==> src/rtl/rbe_streamer_arb_pkg.sv <==
// Shared types and helpers for the RBE streamer load/store arbiter.
// Contents:
//   arb_mode_e           - static select vs. round-robin arbitration
//   flags_streamer_arb_t - status bundle (outstanding reads, busy, error)
//   ld_st_sel_store()    - select/tag index used for the store channel (== NB_LD)
package rbe_streamer_arb_pkg;

  typedef enum logic {
    ARB_STATIC = 1'b0,
    ARB_RR     = 1'b1
  } arb_mode_e;

  localparam int unsigned OutstFlagW = 8;

  typedef struct packed {
    logic [OutstFlagW-1:0] outst;
    logic                  busy;
    logic                  err;
  } flags_streamer_arb_t;

  // The store always sits just past the last load channel.
  function automatic int unsigned ld_st_sel_store(input int unsigned nb_ld);
    return nb_ld;
  endfunction

endpackage

==> src/rtl/rbe_streamer_arb_fifo.sv <==
// Registered FIFO with occupancy count, used for both the tag and response queues.
// Ports:
//   clk_i, rst_i (sync, active high), clear_i (sync soft clear)
//   push_i/data_i   - write side (ignored when full)
//   pop_i/data_o    - read side, data_o is the registered head (ignored when empty)
//   full_o, empty_o, count_o - occupancy status
module rbe_streamer_arb_fifo #(
  parameter int unsigned Width = 8,
  parameter int unsigned Depth = 4,
  localparam int unsigned PtrW = $clog2(Depth),
  localparam int unsigned CntW = $clog2(Depth + 1)
) (
  input  logic             clk_i,
  input  logic             rst_i,
  input  logic             clear_i,
  input  logic             push_i,
  input  logic [Width-1:0] data_i,
  input  logic             pop_i,
  output logic [Width-1:0] data_o,
  output logic             full_o,
  output logic             empty_o,
  output logic [CntW-1:0]  count_o
);

  logic [Width-1:0] mem_q [Depth];
  logic [PtrW-1:0]  wr_ptr_q, rd_ptr_q;
  logic [CntW-1:0]  cnt_q;
  logic             push_ok, pop_ok;

  assign full_o  = (cnt_q == CntW'(Depth));
  assign empty_o = (cnt_q == '0);
  assign count_o = cnt_q;
  assign data_o  = mem_q[rd_ptr_q];
  assign push_ok = push_i & ~full_o;
  assign pop_ok  = pop_i & ~empty_o;

  // Depth is a power of two, so the pointers wrap naturally.
  always_ff @(posedge clk_i) begin
    if (rst_i || clear_i) begin
      wr_ptr_q <= '0;
      rd_ptr_q <= '0;
      cnt_q    <= '0;
    end else begin
      if (push_ok) wr_ptr_q <= wr_ptr_q + 1'b1;
      if (pop_ok)  rd_ptr_q <= rd_ptr_q + 1'b1;
      unique case ({push_ok, pop_ok})
        2'b10:   cnt_q <= cnt_q + 1'b1;
        2'b01:   cnt_q <= cnt_q - 1'b1;
        default: cnt_q <= cnt_q;
      endcase
    end
  end

  always_ff @(posedge clk_i) begin
    if (push_ok) mem_q[wr_ptr_q] <= data_i;
  end

endmodule

==> src/rtl/rbe_streamer_arb.sv <==
// RBE streamer load/store front-end: muxes NB_LD load channels and one store channel onto a
// single TCDM master port (static select or round-robin), tracks outstanding reads with a
// credit-limited tag FIFO and returns buffered responses in order to the issuing channel.
// Ports:
//   clk_i, rst_i (sync, active high), clear_i (soft clear), mode_i, sel_i
//   ld_*  - load channels (req/add/gnt, shared rdata, one-hot rvalid, per-channel rready)
//   st_*  - store channel (req/add/wdata/be/gnt)
//   tcdm_* - TCDM master port
//   outst_o, busy_o, err_o (sticky unexpected response), perf_stall_o
// Optional: define RBE_STREAMER_ARB_PERF_EN to build the saturating stall counter.
module rbe_streamer_arb
  import rbe_streamer_arb_pkg::*;
#(
  parameter int unsigned DW        = 128,
  parameter int unsigned AW        = 32,
  parameter int unsigned NB_LD     = 3,
  parameter int unsigned MAX_OUTST = 4,
  parameter int unsigned SW        = $clog2(NB_LD + 1)
) (
  input  logic                           clk_i,
  input  logic                           rst_i,
  input  logic                           clear_i,
  input  logic                           mode_i,
  input  logic [SW-1:0]                  sel_i,
  input  logic [NB_LD-1:0]               ld_req_i,
  input  logic [NB_LD*AW-1:0]            ld_add_i,
  output logic [NB_LD-1:0]               ld_gnt_o,
  output logic [DW-1:0]                  ld_rdata_o,
  output logic [NB_LD-1:0]               ld_rvalid_o,
  input  logic [NB_LD-1:0]               ld_rready_i,
  input  logic                           st_req_i,
  input  logic [AW-1:0]                  st_add_i,
  input  logic [DW-1:0]                  st_wdata_i,
  input  logic [DW/8-1:0]                st_be_i,
  output logic                           st_gnt_o,
  output logic                           tcdm_req_o,
  output logic [AW-1:0]                  tcdm_add_o,
  output logic                           tcdm_wen_o,
  output logic [DW/8-1:0]                tcdm_be_o,
  output logic [DW-1:0]                  tcdm_data_o,
  input  logic                           tcdm_gnt_i,
  input  logic [DW-1:0]                  tcdm_r_data_i,
  input  logic                           tcdm_r_valid_i,
  output logic [$clog2(MAX_OUTST+1)-1:0] outst_o,
  output logic                           busy_o,
  output logic                           err_o,
  output logic [31:0]                    perf_stall_o
);

  localparam int unsigned NP              = NB_LD + 1;
  localparam int unsigned OW              = $clog2(MAX_OUTST + 1);
  localparam int unsigned LD_ST_SEL_STORE = ld_st_sel_store(NB_LD);

  arb_mode_e           mode;
  flags_streamer_arb_t flags;

  logic [SW-1:0] rr_ptr_q, rr_ptr_d, lock_sel_q, lock_sel_d, win, rr_idx;
  logic          lock_q, lock_d, err_q, err_d;
  logic          win_vld, win_is_st, hs;
  logic [SW:0]   rr_sum;
  logic [NP-1:0] elig;
  logic [AW-1:0] ld_add_sel;

  logic          tag_push, tag_full, tag_empty, rsp_pop, resp_push, resp_full, resp_empty;
  logic          unexp;
  logic [SW-1:0] tag_head;
  logic [DW-1:0] resp_head;
  logic [OW-1:0] tag_count, resp_count;

  assign mode = arb_mode_e'(mode_i);

  // Winner selection; a stalled request keeps its channel until the handshake.
  always_comb begin
    elig = '0;
    for (int i = 0; i < NB_LD; i++) elig[i] = ld_req_i[i] & ~tag_full;
    elig[NB_LD] = st_req_i;
    win     = '0;
    win_vld = 1'b0;
    rr_sum  = '0;
    rr_idx  = '0;
    if (lock_q) begin
      win     = lock_sel_q;
      win_vld = elig[lock_sel_q];
    end else if (mode == ARB_STATIC) begin
      win     = sel_i;
      win_vld = (32'(sel_i) < NP) && elig[sel_i];
    end else begin
      for (int off = 0; off < NP; off++) begin
        rr_sum = {1'b0, rr_ptr_q} + (SW+1)'(off);
        if (rr_sum >= (SW+1)'(NP)) rr_sum = rr_sum - (SW+1)'(NP);
        rr_idx = rr_sum[SW-1:0];
        if (!win_vld && elig[rr_idx]) begin
          win     = rr_idx;
          win_vld = 1'b1;
        end
      end
    end
  end

  // Request path and grants, combinational from the winner.
  always_comb begin
    win_is_st  = (win == SW'(LD_ST_SEL_STORE));
    ld_add_sel = '0;
    for (int i = 0; i < NB_LD; i++) begin
      if (win == SW'(i)) ld_add_sel = ld_add_i[i*AW +: AW];
    end
    tcdm_req_o  = win_vld;
    tcdm_add_o  = '0;
    tcdm_wen_o  = 1'b1;
    tcdm_be_o   = '0;
    tcdm_data_o = '0;
    if (win_vld) begin
      if (win_is_st) begin
        tcdm_add_o  = st_add_i;
        tcdm_wen_o  = 1'b0;
        tcdm_be_o   = st_be_i;
        tcdm_data_o = st_wdata_i;
      end else begin
        tcdm_add_o = ld_add_sel;
        tcdm_be_o  = '1;
      end
    end
    hs       = win_vld & tcdm_gnt_i;
    st_gnt_o = hs & win_is_st;
    ld_gnt_o = '0;
    for (int i = 0; i < NB_LD; i++) ld_gnt_o[i] = hs & ~win_is_st & (win == SW'(i));
  end

  always_comb begin
    lock_d     = win_vld & ~tcdm_gnt_i;
    lock_sel_d = win;
    rr_ptr_d   = rr_ptr_q;
    if (hs) rr_ptr_d = (win == SW'(NB_LD)) ? '0 : win + 1'b1;
  end

  // Response side: data only belongs to us if some issued read still lacks its data.
  always_comb begin
    for (int k = 0; k < NB_LD; k++) ld_rvalid_o[k] = ~resp_empty & (tag_head == SW'(k));
    ld_rdata_o = resp_empty ? '0 : resp_head;
    rsp_pop    = |(ld_rvalid_o & ld_rready_i);
    tag_push   = hs & ~win_is_st;
    unexp      = tcdm_r_valid_i & (resp_count == tag_count);
    resp_push  = tcdm_r_valid_i & ~unexp & ~resp_full;
    err_d      = err_q | unexp;
  end

  always_ff @(posedge clk_i) begin
    if (rst_i || clear_i) begin
      rr_ptr_q   <= '0;
      lock_q     <= 1'b0;
      lock_sel_q <= '0;
      err_q      <= 1'b0;
    end else begin
      rr_ptr_q   <= rr_ptr_d;
      lock_q     <= lock_d;
      lock_sel_q <= lock_sel_d;
      err_q      <= err_d;
    end
  end

  rbe_streamer_arb_fifo #(
    .Width (SW),
    .Depth (MAX_OUTST)
  ) u_tag_fifo (
    .clk_i   (clk_i),
    .rst_i   (rst_i),
    .clear_i (clear_i),
    .push_i  (tag_push),
    .data_i  (win),
    .pop_i   (rsp_pop),
    .data_o  (tag_head),
    .full_o  (tag_full),
    .empty_o (tag_empty),
    .count_o (tag_count)
  );

  rbe_streamer_arb_fifo #(
    .Width (DW),
    .Depth (MAX_OUTST)
  ) u_resp_fifo (
    .clk_i   (clk_i),
    .rst_i   (rst_i),
    .clear_i (clear_i),
    .push_i  (resp_push),
    .data_i  (tcdm_r_data_i),
    .pop_i   (rsp_pop),
    .data_o  (resp_head),
    .full_o  (resp_full),
    .empty_o (resp_empty),
    .count_o (resp_count)
  );

  always_comb begin
    flags.outst = OutstFlagW'(tag_count);
    flags.busy  = ~tag_empty | tcdm_req_o;
    flags.err   = err_q;
  end

  assign outst_o = flags.outst[OW-1:0];
  assign busy_o  = flags.busy;
  assign err_o   = flags.err;

`ifdef RBE_STREAMER_ARB_PERF_EN
  logic [31:0] perf_q, perf_d;
  logic        stall;

  always_comb begin
    stall  = (tcdm_req_o & ~tcdm_gnt_i) | ((|ld_req_i) & tag_full);
    perf_d = perf_q;
    if (stall && (perf_q != '1)) perf_d = perf_q + 32'd1;
  end

  always_ff @(posedge clk_i) begin
    if (rst_i || clear_i) perf_q <= '0;
    else                  perf_q <= perf_d;
  end

  assign perf_stall_o = perf_q;
`else
  assign perf_stall_o = '0;
`endif

endmodule

==> config.mk <==
export PLATFORM = asap7
export DESIGN_NAME = rbe_streamer_arb
export DESIGN_NICKNAME = d
export VERILOG_FILES = /design/src/rtl/rbe_streamer_arb_pkg.sv /design/src/rtl/rbe_streamer_arb_fifo.sv /design/src/rtl/rbe_streamer_arb.sv
export SDC_FILE = /design/constraint.sdc
export NUM_CORES = 1
export LEC_CHECK = 0
export ABC_CLOCK_PERIOD_IN_PS = 555
export BUFFER_PORTS_ARGS = -buffer_cell BUFx3_ASAP7_75t_R
export CORE_MARGIN = 0.5
export CORE_UTILIZATION = 50
export CORNER = WC
export CTS_CLUSTER_DIAMETER = 30
export DETAILED_ROUTE_END_ITERATION = 8
export PLACE_DENSITY = 0.85
export REMOVE_ABC_BUFFERS = 1
export SETUP_SLACK_MARGIN = 40.0
export SLEW_MARGIN = 20
export SYNTH_ARGS = -nofsm -noshare
export SYNTH_HDL_FRONTEND = slang
export SYNTH_SLANG_ARGS = --single-unit
export TNS_END_PERCENT = 1
==> constraint.sdc <==
# times in ps, capacitances in fF
create_clock -name clk_i -period 555 [get_ports clk_i]
set_input_delay 55.5 -clock clk_i [delete_from_list [all_inputs] [get_ports clk_i]]
set_output_delay 55.5 -clock clk_i [all_outputs]
set_load 2 [all_outputs]
==> metrics.csv, run 1 <==
stage,metric,value,unit
placement,placed_cell_area,459.3,µm²
grt,grt_max_degree,81,
worst_setup_path,start_kind,register,
sta,worst_pin_slew,241.7,ps
sta,postLayoutSetupSlackWorst,-189.3,ps
yosys,synth.avg_cell_area,0.1219,µm²
worst_setup_path,cp.required,500,ps
floorplan,start_util,0.5048,
final_layout,drive_above_1_share,0.4634,
detailed_routing,first_iter_violations,835,
worst_setup_path,worst_setup_path_end_kind,output pin,
final_layout,area_growth,31.36,%
sta,relSlewSlack,0.2445,
worst_setup_path,timing.rr.end,u_tag_fifo.count_o[1],
power,leakagePower,7885,nW
sta,hold_ws,11.92,ps
final_layout,fillers,3430,
detailed_routing,drc,0,
sta,fin_crit,744.3,ps
detailed_routing,wire_per_inst,2.498,µm
final_layout,finalInstanceArea,515.8,µm²
cts,clk_pin_slew,30,ps
floorplan,die_w,29.02,µm
outcome,outcome,"finished, violations left",
yosys,synth_warnings,1,
floorplan,rows,103,
final_layout,post-route-util,0.6631,
yosys,synthCells,3222,
power,total_power,2.872,mW
cts,cts_tree,built,
power,max-vdd-ir-drop,4046,µV
worst_setup_path,critPathMaxFanout,21,
worst_setup_path,worst-setup-path-type,reg -> out,
placement,io_buffer_count,732,
worst_setup_path,cp.arrival,689,ps
cts,htree_levels,1,
grt,grt_pass1_wl,16540,µm
placement,hpwl,7788,µm
yosys,yosysUniqueCellTypes,34,
yosys,synth_ff_type,DFFHQNx1,
min_path,hold_path_depth,5,
sta,report.final.slew_viol_count,0,
placement,gp_congestion,0.8835,
power,powerDensity,5567,nW/µm²
cts,clock-sinks,544,
grt,grt_overflow,0,
detailed_routing,routed_wirelength,11370,µm
worst_setup_path,rr_startpoint,u_tag_fifo.count_o[0],
yosys,syn_area,392.7,µm²
yosys,synth.area.top_cells,"DFFHQNx1, AO21x1, NOR2x1",
min_path,worstHoldStart,tcdm_r_data_i[1],
floorplan,core-area,777.9,µm²
yosys,yosysTopAreaCell,DFFHQNx1,
yosys,async_reset_ff_frac,0,
cts,clk_latency,153,ps
worst_setup_path,ff2ff_path_depth,9,
detailed_routing,vias_per_cell,7.280,
sta,finalSetupTns,-36546,ps
final_layout,diodes,0,
cts,cts_root_buf,BUFx8,
min_path,hold_end,u_resp_fifo.mem_q[0][1],
sta,fin_crit_sh,1.341,
detailed_routing,ant_nets,0,
sta,hold_violations,0,
floorplan,die_area,842.4,µm²
grt,track_usage,0.1562,
cts,clockBufferDepth,3,
detailed_routing,vias,33130,
sta,rsz0062_at_grt,yes,
grt,grt_pass1_vias,30280,
floorplan,io_pins,765,
yosys,synth_common_cells,"DFFHQNx1, AO21x1, NOR2x1, INVx1, BUFx2",
final_layout,nets,4683,
worst_setup_path,reg2reg_slack,-10,ps
cts,cts_made_buffers,30,
sta,setup_viol,316,
floorplan,fp.dieH,29.02,µm
sta,finClkSkew,15.88,ps
yosys,synth.yosys.seq_area_share,0.4040,
detailed_routing,dr.pass1.iters,5,
outcome,violations,negative setup slack,
yosys,ys_seq_elements,544,
run,max_cap_violations,0,
min_path,hold_class,in -> reg,
yosys,synth_most_common_cell,DFFHQNx1,
yosys,yosys.area.top_type_share,0.4040,
sta,max_freq,1344,MHz
==> state kept, by name, indices dropped and copies added, names as in the netlist, named ones only <==
| signal | flops |
|---|---|
| err_o | 1 |
| lock_q | 1 |
| lock_sel_q | 2 |
| rr_ptr_q | 2 |
| u_resp_fifo.count_o | 3 |
| u_resp_fifo.mem_q | 512 |
| u_resp_fifo.rd_ptr_q | 2 |
| u_resp_fifo.wr_ptr_q | 2 |
| u_tag_fifo.count_o | 3 |
| u_tag_fifo.mem_q | 8 |
| u_tag_fifo.rd_ptr_q | 2 |
| u_tag_fifo.wr_ptr_q | 2 |
==> cells in the final DEF, fill, tap and decap left out, types with 59 or more instances in the layout <==
cell type	instances
BUFx3	720
DFFHQNx1	542
AO21x1	522
NOR2x1	519
BUFx2	436
INVx1	287
NAND2x1	273
OA211x2	265
OA21x2	195
AND2x2	151
AO22x1	59
==> cells by family after synthesis <==
logic type,Yosys count,share of synthesized area
flip-flops,544,0.4040
AO/OA/AOI/OAI,1080,0.2785
buffers and inverters,581,0.08762
other,1,0.0001114
AND/OR/NAND/NOR,1005,0.2253
XOR/XNOR,11,0.004493
==> metal layers <==
layer | up-vias | track usage | routed length, µm
M4 | 624 | 0.06842 | 1820
M7 | - | 0.01154 | 108
M2 | 17080 | 0.3317 | 3517
M6 | 18 | 0.005593 | 87
M3 | 2722 | 0.2983 | 5080
M5 | 28 | 0.06057 | 751
M1 | 12660 | - | -
==> worst max-delay path by stage <==
stage | from | endpoint | slack [ps] | cells past startpoint
2_1_floorplan | register | ld_rdata_o[0] | -2574 | 2
3_3_place_gp | rr_ptr_q[0] | tcdm_data_o[72] | -47 | 10
3_5_place_dp | u_tag_fifo.count_o[0] | tcdm_data_o[82] | -52 | 9
4_1_cts | u_tag_fifo.count_o[0] | tcdm_add_o[2] | -189 | 10
5_1_grt | u_tag_fifo.count_o[0] | tcdm_add_o[2] | -210 | 10
6_report | u_tag_fifo.count_o[0] | tcdm_add_o[2] | -189 | 10
==> worst max-delay path, stage by stage, from the launching register on <==
cell      delay [ps]
DFFHQNx1          99
AND2x4            44
AO21x1            42
AO32x1            49
AO221x1           53
AO21x2            52
AND2x4            41
BUFx12f           32
AO22x1            43
OA21x2            43
BUFx6f            29
==> per-stage QoR <==
| step | std cells | setup WS (ps) |
|---|---|---|
| after floorplan | 2961 | -2574 |
| after global placement | 4096 | -47.22 |
| after detailed placement | 4096 | -52.42 |
| after CTS | 4550 | -189.3 |
| after global routing | 4550 | -209.7 |
| final | 4550 | -189.3 |
==> area by class of cell <==
class | instances | area (µm²) | area share
clock buffers | 47 | 12.98 | 0.02516
clock inverters | 9 | 2.100 | 0.004070
inverters | 289 | 12.73 | 0.02468
multi-input cells | 2096 | 200.7 | 0.3891
flip-flops and latches | 544 | 158.7 | 0.3076
well taps | 258 | 7.523 | 0.01459
tie cells | 32 | 1.400 | 0.002714
repair buffers | 1275 | 119.7 | 0.2320
==> repair_timing <==
action,CTS,global route
hold buffers,395,0
endpoints found under the setup margin,628,831
hold endpoints to repair,524,0
pin swaps,21,8
cloned,1,0
gates resized for setup,203,50
setup buffers,2,0
==> power breakdown <==
group          total (mW)  leakage [nW]  internal (mW)  switching, mW
clock               0.737           302          0.403          0.334
combinational       0.822          5820          0.519          0.297
sequential           1.31          1770           1.19          0.123
No activity file was read; power rests on OpenSTA's default activity.
==> inputs of run 2 (changes only) <==
--- a/config.mk
+++ b/config.mk
@@ -7,11 +7,13 @@
 export LEC_CHECK = 0
 export ABC_CLOCK_PERIOD_IN_PS = 555
 export BUFFER_PORTS_ARGS = -buffer_cell BUFx3_ASAP7_75t_R
+export CORE_ASPECT_RATIO = 1.5
 export CORE_MARGIN = 0.5
 export CORE_UTILIZATION = 50
 export CORNER = WC
 export CTS_CLUSTER_DIAMETER = 30
 export DETAILED_ROUTE_END_ITERATION = 8
+export GPL_TIMING_DRIVEN = 0
 export PLACE_DENSITY = 0.85
 export REMOVE_ABC_BUFFERS = 1
 export SETUP_SLACK_MARGIN = 40.0
==> run 2 against run 1 <==
The flow still finishes with violations (negative setup slack). Flip-flop and latch count unchanged. Fmax down 8.7%. Register-to-register slack worse by 150 ps. Critical path depth up 6.
==> metrics.csv, run 2 (same netlist as run 1, synthesis figures left out) <==
stage,metric,value,unit,change
power,total_power,2.789,mW,was 2.872 mW
cts,cts_root_buf,BUFx8,,unchanged
worst_setup_path,slowest_delay,96,ps,was 99 ps
grt,grt_max_degree,41,,was 81
final_layout,fillers,3297,,was 3430
worst_setup_path,cp.arrival,760,ps,was 689 ps
power,seq_power_share,0.470,,was 0.457
outcome,violations,negative setup slack,,unchanged
power,combPwrFrac,0.302,,was 0.286
final_layout,drive_above_1_share,0.4664,,was 0.4634
run,max_cap_violations,0,,unchanged
floorplan,start_util,0.5065,,was 0.5048
power,p_sw,735.0,µW,was 754.2 µW
final_layout,finalNonFillerCells,4553,,was 4550
cts,clockBufferDepth,3,,unchanged
sta,finClkSkew,12.83,ps,was 15.88 ps
detailed_routing,routed_wirelength,11860,µm,was 11370 µm
sta,rsz0062_at_grt,yes,,unchanged
final_layout,regMostFlops,u_resp_fifo.mem_q,,unchanged
final_layout,final_common_cell,BUFx3,,unchanged
power,max-vdd-ir-drop,2766,µV,was 4046 µV
worst_setup_path,worst_setup_path_end_kind,output pin,,unchanged
final_layout,nets,4698,,was 4683
power,switching_share,0.2635,,was 0.2626
cts,clk_pin_slew,27,ps,was 30 ps
power,leakagePower,8621,nW,was 7885 nW
power,powerDensity,5278,nW/µm²,was 5567 nW/µm²
final_layout,final_cell_mix,"BUFx3, DFFHQNx1, AO21x1, NOR2x1, BUFx2",,unchanged
grt,grt_pass1_wl,17020,µm,was 16540 µm
worst_setup_path,worst-setup-path-type,reg -> out,,unchanged
final_layout,area_growth,34.57,%,was 31.36%
worst_setup_path,start_kind,register,,unchanged
worst_setup_path,crit_slowest_cell,DFFHQNx2,,was DFFHQNx1
floorplan,die_w,23.88,µm,was 29.02 µm
cts,clock-sinks,544,,unchanged
outcome,outcome,"finished, violations left",,unchanged
detailed_routing,first_iter_violations,624,,was 835
placement,post-place-ws,-295.7,ps,was -52.42 ps
detailed_routing,dr.pass1.iters,4,,was 5
sta,hold_violations,0,,unchanged
sta,hold_ws,6.669,ps,was 11.92 ps
cts,cts_tree,built,,unchanged
placement,io_buffer_count,732,,unchanged
sta,relSlewSlack,0.3300,,was 0.2445
sta,max_freq,1227,MHz,was 1344 MHz
detailed_routing,ant_nets,0,,unchanged
sta,postLayoutSetupSlackWorst,-260.3,ps,was -189.3 ps
worst_setup_path,critPathMaxFanout,7,,was 21
floorplan,fp.dieH,35.32,µm,was 29.02 µm
detailed_routing,wire_per_inst,2.604,µm,was 2.498 µm
worst_setup_path,critical_path.cell_chain,BUFx6f -> NAND2x2 -> OA211x2 -> AO22x1 -> AO32x1 -> AO21x2 -> AND3x2 -> BUFx6f -> BUFx12f -> BUFx12f -> BUFx12f -> BUFx12f -> BUFx12f -> BUFx12f -> AND2x4 -> BUFx6f,,was AND2x4 -> AO21x1 -> AO32x1 -> AO221x1 -> AO21x2 -> AND2x4 -> BUFx12f -> AO22x1 -> OA21x2 -> BUFx6f
power,p_clk_frac,0.227,,was 0.257
grt,grt_overflow,0,,unchanged
grt,track_usage,0.1622,,was 0.1562
final_layout,diodes,0,,unchanged
placement,dp.cells,4083,,was 4096
floorplan,io_pins,765,,unchanged
power,power.internal,2.045,mW,was 2.110 mW
detailed_routing,vias_per_cell,7.251,,was 7.280
final_layout,largestRegisters,"u_resp_fifo.mem_q: 512 flops, u_tag_fifo.mem_q: 8 flops",,unchanged
placement,hpwl,8643,µm,was 7788 µm
placement,gp_congestion,0.6565,,was 0.8835
sta,setup_viol,643,,was 316
min_path,hold_class,in -> reg,,unchanged
worst_setup_path,crit_path_frequent_cell,BUFx12f,,was AND2x4
grt,grt_pass1_vias,30610,,was 30.28k
detailed_routing,vias,33010,,was 33.13k
floorplan,rows,126,,was 103
cts,clk_latency,141,ps,was 153 ps
cts,cts_made_buffers,27,,was 30
sta,worst_pin_slew,214.4,ps,was 241.7 ps
final_layout,largest_reg_flops,512,,unchanged
sta,fin_crit_sh,1.469,,was 1.341
floorplan,core-area,775.2,µm²,was 777.9 µm²
cts,htree_levels,1,,unchanged
floorplan,die_area,843.5,µm²,was 842.4 µm²
sta,report.final.slew_viol_count,0,,unchanged
worst_setup_path,cp.required,500,ps,about the same
detailed_routing,drc,0,,unchanged
final_layout,post-route-util,0.6817,,was 0.6631
sta,fin_crit,815.3,ps,was 744.3 ps
[run 2: cell types whose count changed in the layout (fill, tap and decap cells not counted), sizes merged]
cell and delta:
CKINVDC -2, BUF +8, INV +3
[run 2: area by class of cell]
cell class                 instances  area (µm²)  area share
multi-input combinational       2096       201.6      0.3815
sequential                       544       158.7      0.3004
timing repair buffer            1293       134.8      0.2550
inverter                         289       12.76     0.02414
clock buffer                      37       10.42     0.01973
tap                              252       7.348     0.01391
clock inverter                    10       1.414    0.002676
tie                               32       1.400    0.002649
[run 2: metrics by stage]
step	cell area, µm²	setup TNS, ps
6_report	528.5	-67600
5_1_grt	528.5	-80524
4_1_cts	524.5	-64679
3_5_place_dp	471.1	-43817
3_3_place_gp	443.7	-1464580
2_1_floorplan	372.3	-1097940
[run 2: final timing paths]
kind                               start                       end  slack (ps)  depth (start not counted)
setup / recovery   u_tag_fifo.count_o[0]           tcdm_data_o[75]        -260                         16
hold / removal         tcdm_r_data_i[33]  u_resp_fifo.mem_q[2][33]           7                          4
setup reg to reg   u_tag_fifo.count_o[1]  u_resp_fifo.mem_q[2][36]        -165                         13
hold reg to reg   u_tag_fifo.mem_q[3][1]    u_tag_fifo.mem_q[3][1]          78                          1
[run 2: layer usage]
layer | share of wire | routed length, µm | track usage
M2 | 0.29 | 3397 | 0.3024
M3 | 0.45 | 5325 | 0.3171
M4 | 0.16 | 1932 | 0.08687
M5 | 0.10 | 1189 | 0.09392
M6 | 0.000084 | 1 | 0.0001534
M7 | 0.00093 | 11 | 0.001257
[run 2: power groups by stage]
stage | clock network [mW] | logic (mW) | registers [mW]
after CTS | 0.635 | 0.825 | 1.31
final | 0.634 | 0.844 | 1.31
after global routing | 0.661 | 0.877 | 1.32
after detailed placement | 0 | 0.755 | 1.34
after floorplan | 0 | 0.653 | 1.33
after global placement | 0 | 0.861 | 1.34
[run 2: what timing repair did]
| action | in CTS | in global routing |
|---|---|---|
| resized for setup | 208 | 78 |
| endpoints found under the setup margin | 763 | 793 |
| cloned | 4 | 0 |
| setup buffers | 23 | 2 |
| hold endpoints to repair | 516 | 22 |
| hold buffers | 388 | 6 |
| pin swaps | 201 | 53 |
[run 2: critical path, delay by kind of cell (launching register included)]
kind                   cells  cell delay (ps)
buffers and inverters      9              245
AOI/OAI and AO/OA          4              193
and+or+nand+nor            3               78
DFF                        1               96
